### src/rtl/uart_tx_arbiter.sv
// Round-robin arbiter that shares one UART transmit path among N_REQ requesters.
// A granted word is latched, handed to the UART once it is ready, then followed by a fixed gap.
module uart_tx_arbiter #(
  parameter int N_REQ      = 4,
  parameter int N_TX_BYTES = 2,
  parameter int GAP_CYCLES = 20000
) (
  input  logic                          i_clk,
  input  logic                          i_rst,
  input  logic [N_REQ-1:0]              i_req,
  input  logic [N_REQ*N_TX_BYTES*8-1:0] i_req_data,
  input  logic                          i_tx_ready,
  output logic [N_REQ-1:0]              o_ack,
  output logic                          o_send_data,
  output logic [N_TX_BYTES*8-1:0]       o_tx_bits,
  output logic [$clog2(N_REQ)-1:0]      o_grant_id,
  output logic                          o_busy
);

  localparam int W   = N_TX_BYTES * 8;
  localparam int IDW = $clog2(N_REQ);
  localparam int CW  = $clog2(GAP_CYCLES + 1);

  // state | meaning
  // IDLE  | waiting for any request
  // ARM   | word latched, waiting for the UART to be ready
  // SEND  | send_data pulse
  // GAP   | hold-off while the serializer drains the word
  typedef enum logic [1:0] {
    IDLE = 2'd0,
    ARM  = 2'd1,
    SEND = 2'd2,
    GAP  = 2'd3
  } state_t;

  state_t           r_state;
  logic [N_REQ-1:0] r_ack;
  logic             r_send_data;
  logic             r_busy;
  logic [W-1:0]     r_tx_bits;
  logic [IDW-1:0]   r_grant_id;
  logic [IDW-1:0]   r_last;
  logic [CW-1:0]    r_cnt;

  logic             w_found;
  logic [IDW-1:0]   w_win;

  // Search starts one past the last winner and wraps around.
  always_comb begin
    logic [IDW:0]   v_sum;
    logic [IDW-1:0] v_idx;
    w_found = 1'b0;
    w_win   = '0;
    v_sum   = '0;
    v_idx   = '0;
    for (int k = 1; k <= N_REQ; k++) begin
      v_sum = {1'b0, r_last} + (IDW+1)'(k);
      if (v_sum >= (IDW+1)'(N_REQ)) begin
        v_sum = v_sum - (IDW+1)'(N_REQ);
      end
      v_idx = v_sum[IDW-1:0];
      if (!w_found && i_req[v_idx]) begin
        w_found = 1'b1;
        w_win   = v_idx;
      end
    end
  end

  always_ff @(posedge i_clk) begin
    if (i_rst) begin
      r_state     <= IDLE;
      r_ack       <= '0;
      r_send_data <= 1'b0;
      r_busy      <= 1'b0;
      r_tx_bits   <= '0;
      r_grant_id  <= '0;
      r_last      <= IDW'(N_REQ - 1);
      r_cnt       <= '0;
    end else begin
      r_ack       <= '0;
      r_send_data <= 1'b0;
      case (r_state)
        IDLE: begin
          if (w_found) begin
            r_state    <= ARM;
            r_busy     <= 1'b1;
            r_tx_bits  <= i_req_data[w_win*W +: W];
            r_grant_id <= w_win;
            r_last     <= w_win;
            r_ack      <= N_REQ'(1) << w_win;
          end
        end
        ARM: begin
          if (i_tx_ready) begin
            r_state     <= SEND;
            r_send_data <= 1'b1;
          end
        end
        SEND: begin
          r_state <= GAP;
          r_cnt   <= CW'(GAP_CYCLES - 1);
        end
        GAP: begin
          if (r_cnt == '0) begin
            r_state <= IDLE;
            r_busy  <= 1'b0;
          end else begin
            r_cnt <= r_cnt - 1'b1;
          end
        end
        default: begin
          r_state <= IDLE;
          r_busy  <= 1'b0;
        end
      endcase
    end
  end

  assign o_ack       = r_ack;
  assign o_send_data = r_send_data;
  assign o_busy      = r_busy;
  assign o_tx_bits   = r_tx_bits;
  assign o_grant_id  = r_grant_id;

endmodule

### config.mk
export PLATFORM = asap7
export DESIGN_NAME = uart_tx_arbiter
export DESIGN_NICKNAME = d
export VERILOG_FILES = /design/src/rtl/uart_tx_arbiter.sv
export SDC_FILE = /design/constraint.sdc
export NUM_CORES = 1
export LEC_CHECK = 0
export ABC_CLOCK_PERIOD_IN_PS = 480
export BUFFER_PORTS_ARGS = -buffer_cell BUFx2_ASAP7_75t_R
export CORE_MARGIN = 0.75
export CORE_UTILIZATION = 45
export CORNER = WC
export DETAILED_ROUTE_END_ITERATION = 16
export GPL_TIMING_DRIVEN = 0
export PLACE_DENSITY = 0.71
export SYNTH_ARGS = -nofsm -noshare
export SYNTH_HDL_FRONTEND = slang
export SYNTH_SLANG_ARGS = --single-unit
### constraint.sdc
# times in ps, capacitances in fF
create_clock -name i_clk -period 480 [get_ports i_clk]
set_input_delay 96 -clock i_clk [delete_from_list [all_inputs] [get_ports i_clk]]
set_output_delay 96 -clock i_clk [all_outputs]
set_load 1 [all_outputs]
==> results of run 1 <==
==> cell usage after synthesis (3+ instances only) <==
| master | count | area (um^2) |
|---|---|---|
| INVx1 | 49 | 2.14 |
| AND2x2 | 5 | 0.437 |
| AOI211x1 | 4 | 0.700 |
| OR3x1 | 7 | 0.612 |
| AO221x1 | 17 | 2.48 |
| AND4x2 | 3 | 0.350 |
| OA21x2 | 58 | 5.92 |
| NAND2x1 | 9 | 0.787 |
| AOI21x1 | 6 | 0.700 |
| OAI21x1 | 3 | 0.350 |
| DFFHQNx1 | 43 | 12.5 |
| AO21x1 | 32 | 2.80 |
| NOR2x1 | 6 | 0.525 |
| OA211x2 | 5 | 0.583 |
| BUFx2 | 20 | 1.46 |
| AND3x1 | 28 | 2.45 |
| OR2x2 | 4 | 0.350 |
==> sequential cells by signal, indices dropped and copies added (netlist names) <==
| register | cells |
|---|---|
| r_last | 2 |
| o_grant_id | 2 |
| o_ack | 4 |
| o_tx_bits | 16 |
| r_cnt | 15 |
| r_state | 2 |
| o_busy | 1 |
| o_send_data | 1 |
==> per-layer routing <==
metal	routed length, um	track usage (%)	share of wire (%)
M7	0	0	0
M4	106	3.21	12
M6	0	0	0
M2	344	22.9	39
M3	381	17.8	43
M5	52	3.16	5.9
==> cell usage in the layout (no fill, tap or decap) <==
cell type    n
OR3x2        1
AO221x1     17
AND5x1       1
NAND2x1      9
OR3x1        7
AOI211x1     4
OR4x1        1
BUFx2      121
OA21x2      58
XNOR2x2      1
AO21x2       2
BUFx3        1
AO22x2       1
AND3x1      27
AND2x2       5
AND2x4       1
AO21x1      32
BUFx6f       1
DFFHQNx1    43
AND3x2       1
AO32x1       2
AND4x2       3
INVx1       49
NOR2x1       6
AND5x2       2
OR2x2        4
AOI21x1      6
BUFx5        2
OA211x2      5
AND4x1       2
OAI21x1      3
OR5x1        1
NAND2x2      1
NOR3x2       1
==> worst max path at each step <==
stage                      startpoint                         end  cells past startpoint  slack (ps)
2_1_floorplan  r_last[1]$_SDFFE_PP1P_  o_tx_bits[14]$_SDFFE_PP0P_                      6          67
3_3_place_gp                 i_req[3]   o_tx_bits[6]$_SDFFE_PP0P_                      7          20
3_5_place_dp                 i_req[3]   o_tx_bits[4]$_SDFFE_PP0P_                      7          22
4_1_cts        r_last[1]$_SDFFE_PP1P_   o_tx_bits[6]$_SDFFE_PP0P_                      6          16
5_1_grt        r_last[1]$_SDFFE_PP1P_   o_tx_bits[6]$_SDFFE_PP0P_                      7           4
6_report       r_last[1]$_SDFFE_PP1P_   o_tx_bits[6]$_SDFFE_PP0P_                      7          24
==> tightest hold or removal path: cells and delay by family <==
kind	cells	cell delay, ps
buf+inv	2	41
compound gates	1	32
==> cell type report <==
cell class	instances	area [um^2]
Buffer	24	1.92
Sequential cell	43	12.5
Inverter	49	2.14
Multi-Input combinational cell	204	21.6
Tap cell	66	1.92
Fill cell	456	34.3
Clock buffer	6	0.437
Timing Repair Buffer	95	6.93
==> cell families after synthesis <==
| kind of cell | share of synthesized area [%] |
|---|---|
| buffers and inverters | 10.6 |
| XOR/XNOR | 0.420 |
| AND/OR/NAND/NOR | 19.2 |
| AO/OA/AOI/OAI | 36.9 |
| flip-flops | 32.8 |
==> report_power, final <==
part | internal (mW) | switching [mW]
registers | 0.101 | 0.00592
logic | 0.0613 | 0.0535
clock network | 0.00998 | 0.0246
==> timing repair <==
action / CTS / global route
hold endpoints to repair: 0 / 0
setup buffers: 0 / 1
gates resized for setup: 0 / 1
endpoints found under the setup margin: 0 / 8
==> per-stage QoR <==
stage,setup slack [ps],util (%),instance area [um^2],instances
after floorplan,67.1,-,38.2,320
after global placement,20.0,57.4,47.0,480
after global routing,4.13,58.1,47.5,487
after detailed placement,21.6,57.4,47.0,480
after CTS,15.6,58.0,47.4,486
final,23.7,58.1,47.5,487
==> run metrics, run 1 <==
share of cells above drive strength 1 50.1%; chip height 10.7 um; overall routing resource usage 9.61%; critical path type reg2reg; Iter 0 DRT Violations between 80 and 90; num rows 33; clock transition at the registers of the reported paths 54 ps; RR Startpoint r_last[1]$_SDFFE_PP1P_; # diodes 0; H-Tree Depth 2; RSZ-0062 raised after global routing false; maximum clock frequency 2190 MHz; largest net degree at the start of global routing 12; Layout Nets 493; worst path bufs/invs 2; Worst Hold End r_cnt[2]$_SDFFE_PP0P_; worst flop-to-flop path endpoint o_tx_bits[6]$_SDFFE_PP0P_; worst IR drop on VDD 1.69 mV; Post-Route WL slightly below 900 um; Syn. warnings 1; flop2flop setup slack 24 ps; area of the die 115 um^2; Worst setup EP type register; Hold Path Stages 3; Worst path slowest cell DFFHQNx1; detailed-route wire length per cell 1.82 um; reg2reg path depth 7; drt drc 0; Synth async-reset ratio 0%; total power draw 0.257 mW; total gr overflow 0; final slew viol count 0; Clock Latency Late Sink 80 ps; Post-synth top flop DFFHQNx1; Core Area 81.8 um^2; # Max-Cap Violations 0; number of port buffers 94; post-synthesis net count 391; crit path max fanout 10; Slew @ Worst Pin approximately 130 ps; power per cell area around 5400 mW/mm^2; endpoints failing setup 0; ANT nets after route 0; GPL Wtd Cong roughly 0.56; Ports 95; CP most frequent cell AO21x1; Worst Hold Class in2reg; Area Overhead vs Synth 24.3%; total CTS buffers 5; first-pass GRT wire length between 1000 and 1500 um; Final period util 95.1%; root buffer cell BUFx2; Fin Hold WS 61.5 ps; hold_buf cts 0; post-DP HPWL 688 um; vias 3253; clk_skew 9.36 ps; Mapped Cells 320; TritonCTS clock tree done; slew margin rel. around three fifths; run status finished, final reports clean; Top delay family on crit path compound AO/OA/AOI/OAI gates; Initial DRT Pass Iterations 4; CP required 537 ps; distinct cell type count after synthesis 33; sequential area share after synthesis 32.8%; Fin. Hold Viols 0; Critical Path, Cell by Cell INVx1 -> AO21x1 -> AO21x1 -> AND2x4 -> BUFx2 -> AO21x1 -> AO221x1; max incr delay on CP approximately 120 ps; Initial Util 46.7%; via/cell ratio 6.68; Synth Register Bits 43; post-route setup TNS 0 ps; worst path arrival time 514 ps; critical path launch point type register; Clock Sink Count 43; minimum clock period 456 ps; Netlist Area Pre-Place about 38 um^2; Avg Synthesized Cell Area 0.119 um^2; die width about 11 um; static leakage 589 nW; number of global-route vias before repair 3098; Hold Path Origin i_rst; Bufs on Longest Clock Path 2
Note: power is estimated with default switching activity, not from simulation.
==> inputs of run 2 (changes only) <==
--- a/config.mk
+++ b/config.mk
@@ -5,13 +5,14 @@
 export SDC_FILE = /design/constraint.sdc
 export NUM_CORES = 1
 export LEC_CHECK = 0
-export ABC_CLOCK_PERIOD_IN_PS = 480
+export ABC_CLOCK_PERIOD_IN_PS = 475
 export BUFFER_PORTS_ARGS = -buffer_cell BUFx2_ASAP7_75t_R
 export CORE_MARGIN = 0.75
 export CORE_UTILIZATION = 45
 export CORNER = WC
 export DETAILED_ROUTE_END_ITERATION = 16
 export GPL_TIMING_DRIVEN = 0
+export HOLD_SLACK_MARGIN = 2.0
 export PLACE_DENSITY = 0.71
 export SYNTH_ARGS = -nofsm -noshare
 export SYNTH_HDL_FRONTEND = slang
==> constraint.sdc (replaced) <==
# times in ps, capacitances in fF
create_clock -name i_clk -period 475 [get_ports i_clk]
set_input_delay 95 -clock i_clk [delete_from_list [all_inputs] [get_ports i_clk]]
set_output_delay 95 -clock i_clk [all_outputs]
set_load 1 [all_outputs]
==> run metrics, run 2 (synthesized netlist as in run 1, its figures left out) <==
run status finished, final reports clean; slew margin rel. 58.4% (unchanged); critical path launch point type register; # diodes 0 (unchanged); post-DP HPWL 688 um (unchanged); clk_skew 9.36 ps (+0.00117 ps); num rows 33 (unchanged); post-route insts no fill 487 (unchanged); # Max-Cap Violations 0 (unchanged); total CTS buffers 5 (unchanged); sw frac 32.7% (about the same); final slew viol count 0 (unchanged); hold_buf cts 0 (unchanged); filler cell count 455 (-0.22%); Clock Sink Count 43 (unchanged); worst path arrival time 506 ps (-7 ps); register area 12.5 um^2 (unchanged); Post-Route WL 885 um (unchanged); endpoints failing setup 0 (unchanged); critical path type reg2reg; Fin. Hold Viols 0 (unchanged); H-Tree Depth 2 (unchanged); area of the die 115 um^2 (unchanged); max reg flops 16 (unchanged); number of port buffers 94 (unchanged); overall routing resource usage 9.61% (unchanged); TritonCTS clock tree done; Worst setup EP type register; area of the multi-input gates 21.6 um^2 (about the same); root buffer cell BUFx2; Slew @ Worst Pin 133 ps (unchanged); ANT nets after route 0 (unchanged); power per cell area 5470 mW/mm^2 (+1.0%); Initial Util 46.7% (unchanged); RSZ-0062 raised after global routing false; first-pass GRT wire length 1420 um (unchanged); number of global-route vias before repair 3098 (unchanged); chip height 10.7 um (unchanged); vias 3250 (-0.092%); Final period util 94.6% (-0.49 points); Initial DRT Pass Iterations 4 (unchanged); most common cell after layout, fill and taps aside BUFx2; most frequent cells in the layout BUFx2 (121), OA21x2 (58), INVx1 (49), DFFHQNx1 (43), AO21x1 (31); maximum clock frequency 2230 MHz (+1.6%); DP Cell Count 480 (unchanged); die width 10.7 um (unchanged); post-route design area 47.5 um^2 (about the same); Clock power frac 13.5% (about the same); Clock Latency Late Sink 80 ps (about the same); total power draw 0.260 mW (+1.1%); drt drc 0 (unchanged); Worst Hold Class in2reg; Core Util, Final 58.1% (about the same); Internal 0.174 mW (+1.1%); Bufs on Longest Clock Path 2 (unchanged); Psw 0.0849 mW (+1.0%); CP required 532 ps (-5 ps); detailed-route wire length per cell 1.82 um (unchanged); clock transition at the registers of the reported paths 54 ps (about the same); Core Area 81.8 um^2 (unchanged); GPL Wtd Cong 0.559 (unchanged); post-route setup TNS 0 ps (unchanged); Comb pwr share 44.8% (about the same); minimum clock period 449 ps (-7.09 ps); Iter 0 DRT Violations 78 (-4.9%); register share of total power 41.7% (about the same); Area after DPL 47.0 um^2 (unchanged); largest net degree at the start of global routing 12 (unchanged); total gr overflow 0 (unchanged); static leakage 589 nW (about the same); via/cell ratio 6.67 (about the same); Area Overhead vs Synth 24.4% (about the same); share of cells above drive strength 1 50.4% (+0.24 points); worst IR drop on VDD 1.71 mV (+1.1%); Ports 95 (unchanged); crit path max fanout 10 (unchanged); Layout Nets 493 (unchanged)
run 2: cell count changes in the layout (fill, tap and decap cells not counted):
cell,delta
AO21x2,+1
AO21x1,-1
run 2: layout make-up:
| cell class | count | area share (%) |
|---|---|---|
| multi-input combinational | 204 | 45.5 |
| sequential | 43 | 26.4 |
| timing repair buffer | 95 | 14.6 |
| inverter | 49 | 4.51 |
| buffer | 24 | 4.05 |
| tap | 66 | 4.05 |
| clock buffer | 6 | 0.921 |
run 2: power by group through the flow:
stage	registers, mW	clock network [mW]	logic [mW]
6_report	0.108	0.0350	0.116
5_1_grt	0.109	0.0383	0.123
4_1_cts	0.108	0.0358	0.116
3_5_place_dp	0.112	0	0.116
3_3_place_gp	0.112	0	0.115
2_1_floorplan	0.111	0	0.0904
run 2: worst paths after layout:
check,start,endpoint,slack [ps],cells after the start
worst min-delay path,i_rst,r_cnt[2]$_SDFFE_PP0P_,60,3
worst max register to register,r_last[1]$_SDFFE_PP1P_,o_tx_bits[6]$_SDFFE_PP0P_,26,7
worst max-delay path,r_last[1]$_SDFFE_PP1P_,o_tx_bits[6]$_SDFFE_PP0P_,26,7
worst min register to register,o_busy$_SDFFE_PP0P_,o_busy$_SDFFE_PP0P_,87,1
run 2: critical path, cell delays in order (launching register included):
cell and delay [ps]:
DFFHQNx1 118, INVx1 30, AO21x1 38, AO32x1 65
NOR3x2 45, BUFx2 62, OA21x2 41, AO221x1 29
run 2: what timing repair did:
action | 4_1_cts | 5_1_grt
resized for setup | 0 | 2
hold endpoints to repair | 0 | 0
endpoints found under the setup margin | 0 | 10
setup buffers | 0 | 1
run 2: per-stage QoR:
stage | hold slack, ps | setup WS, ps
detailed placement | 88.2 | 17.6
CTS | 57.7 | 10.6
floorplan | 82.6 | 62.1
global placement | 85.8 | 16.0
global route | 55.4 | 5.59
finish | 60.5 | 25.8
run 2: routing by layer:
layer	part of all wire (%)	wire length (um)	vias up	track usage [%]
M2	39	344	1665	22.9
M3	43	381	208	17.8
M7	0	0	-	0
M4	12	106	51	3.21
M6	0	0	0	0
M5	5.9	52	0	3.16
M1	-	-	1326	-
==> inputs of run 3 (changes only) <==
--- a/config.mk
+++ b/config.mk
@@ -5,7 +5,7 @@
 export SDC_FILE = /design/constraint.sdc
 export NUM_CORES = 1
 export LEC_CHECK = 0
-export ABC_CLOCK_PERIOD_IN_PS = 475
+export ABC_CLOCK_PERIOD_IN_PS = 563
 export BUFFER_PORTS_ARGS = -buffer_cell BUFx2_ASAP7_75t_R
 export CORE_MARGIN = 0.75
 export CORE_UTILIZATION = 45
==> constraint.sdc (replaced) <==
# times in ps, capacitances in fF
create_clock -name i_clk -period 563 [get_ports i_clk]
set_input_delay 112.6 -clock i_clk [delete_from_list [all_inputs] [get_ports i_clk]]
set_output_delay 112.6 -clock i_clk [all_outputs]
set_load 1 [all_outputs]
==> run metrics, run 3 (synthesized netlist as in run 1, its figures left out) <==
worst path arrival time 522 ps (+16 ps); first-pass GRT wire length 1420 um (unchanged); Hold Path Stages 3 (unchanged); most frequent cells in the layout BUFx2 (120), OA21x2 (58), INVx1 (49), DFFHQNx1 (43), AO21x1 (32); # Max-Cap Violations 0 (unchanged); via/cell ratio 6.71 (+0.61%); register share of total power 41.8% (about the same); TritonCTS clock tree done; Final period util 82.6% (-12 points); Slew @ Worst Pin 134 ps (+0.475 ps); Initial Util 46.7% (unchanged); Clock power frac 13.5% (about the same); run status finished, final reports clean; endpoints failing setup 0 (unchanged); crit path max fanout 10 (unchanged); RR Startpoint r_last[1]$_SDFFE_PP1P_; Post-Route WL 884 um (-0.11%); Area Overhead vs Synth 24.1%; flop2flop setup slack 98 ps (+72 ps); largest net degree at the start of global routing 12 (unchanged); hold_buf cts 0 (unchanged); Layout Nets 492 (-0.20%); Core Area 81.8 um^2 (unchanged); Ports 95 (unchanged); critical path type reg2reg; ANT nets after route 0 (unchanged); RSZ-0062 raised after global routing false; number of port buffers 94 (unchanged); Clock Sink Count 43 (unchanged); detailed-route wire length per cell 1.82 um (about the same); Core Util, Final 58.0% (-0.12 points); Worst path slowest cell DFFHQNx1; Worst setup EP type register; Fin. Hold Viols 0 (unchanged); share of cells above drive strength 1 49.8% (-0.59 points); most common cell after layout, fill and taps aside BUFx2; Final WS setup 98.0 ps (+72.2 ps); # diodes 0 (unchanged); drt drc 0 (unchanged); Worst Hold Class in2reg; number of global-route vias before repair 3098 (unchanged); num rows 33 (unchanged); area of the die 115 um^2 (unchanged); static leakage 587 nW (-0.39%); critical path launch point type register; sw frac 32.7% (about the same); total gr overflow 0 (unchanged); GPL Wtd Cong 0.559 (unchanged); final slew viol count 0 (unchanged); slew margin rel. 58.3% (-0.15 points); Hold Path Origin i_rst; clock transition at the registers of the reported paths 54 ps (about the same); power per cell area 4610 mW/mm^2 (-16%); post-route setup TNS 0 ps (unchanged); overall routing resource usage 9.61% (unchanged); Bufs on Longest Clock Path 2 (unchanged); CP required 620 ps (+88 ps); worst flop-to-flop path endpoint o_tx_bits[6]$_SDFFE_PP0P_; total CTS buffers 5 (unchanged); Psw 0.0714 mW (-16%); Comb pwr share 44.7% (about the same); reg2reg path depth 6 (-1); Critical Path, Cell by Cell INVx1 -> AO21x1 -> AO32x1 -> AND3x1 -> BUFx2 -> AO221x1; H-Tree Depth 2 (unchanged); maximum clock frequency 2150 MHz (-3.4%); root buffer cell BUFx2; CTS resizes 0 (unchanged); Internal 0.147 mW (-16%); vias 3263 (+0.40%); chip height 10.7 um (unchanged); minimum clock period 465 ps (+15.8 ps); Initial DRT Pass Iterations 4 (unchanged); pre-CTS WS 88.0 ps (+70.4 ps); post-DP HPWL 688 um (unchanged); Worst Hold End r_cnt[2]$_SDFFE_PP0P_; clk_skew 8.95 ps (-0.414 ps); max reg flops 16 (unchanged); worst IR drop on VDD 1.44 mV (-16%); Clock Latency Late Sink 80 ps (about the same); max incr delay on CP 121 ps (+2 ps); die width 10.7 um (unchanged); post-CTS setup buffers 0 (unchanged); Iter 0 DRT Violations 91 (+17%)
## run 3: worst max-delay path by stage
stage                                       from  slack (ps)                         end  cells past startpoint
after floorplan           r_last[1]$_SDFFE_PP1P_         150  o_tx_bits[14]$_SDFFE_PP0P_                      6
after global placement                  i_req[3]          86   o_tx_bits[6]$_SDFFE_PP0P_                      7
after detailed placement                i_req[3]          88   o_tx_bits[4]$_SDFFE_PP0P_                      7
after CTS                 r_last[1]$_SDFFE_PP1P_          99   o_tx_bits[6]$_SDFFE_PP0P_                      6
after global routing      r_last[1]$_SDFFE_PP1P_          74   o_tx_bits[6]$_SDFFE_PP0P_                      6
final                     r_last[1]$_SDFFE_PP1P_          98   o_tx_bits[6]$_SDFFE_PP0P_                      6
## run 3: area by class of cell
| cell class | count | area [um^2] |
|---|---|---|
| inverter | 49 | 2.14 |
| sequential | 43 | 12.5 |
| multi-input combinational | 204 | 21.6 |
| tap | 66 | 1.92 |
| buffer | 24 | 1.92 |
| timing repair buffer | 94 | 6.85 |
| fill | 457 | 34.4 |
| clock buffer | 6 | 0.437 |
## run 3: worst max-delay path: cells and delay by family (launching register included)
kind                   cells  cell delay [ps]
buffers and inverters      2              100
flip-flops                 1              121
AO/OA/AOI/OAI              3              137
AND/OR/NAND/NOR            1               82
## run 3: metal layers
metal / track usage [%] / wire, um / up-vias
M1: - / - / 1324
M2: 22.9 / 341 / 1673
M3: 17.8 / 381 / 215
M4: 3.21 / 107 / 51
M5: 3.16 / 52 / 0
M6: 0 / 0 / 0
M7: 0 / 0 / -
## run 3: through the flow
step                total power, mW  hold slack, ps  cells  area, um^2
floorplan                     0.170            82.6    320        38.2
global placement              0.191            85.8    480        47.0
detailed placement            0.192            88.2    480        47.0
CTS                           0.220            75.3    486        47.4
global route                  0.228            73.0    486        47.4
finish                        0.219            78.6    486        47.4
## run 3: power by group through the flow
stage	sequential [mW]	clock (mW)	combinational (mW)
global route	0.0921	0.0323	0.103
finish	0.0915	0.0294	0.0979
floorplan	0.0940	0	0.0763
CTS	0.0915	0.0302	0.0980
global placement	0.0945	0	0.0970
detailed placement	0.0947	0	0.0975
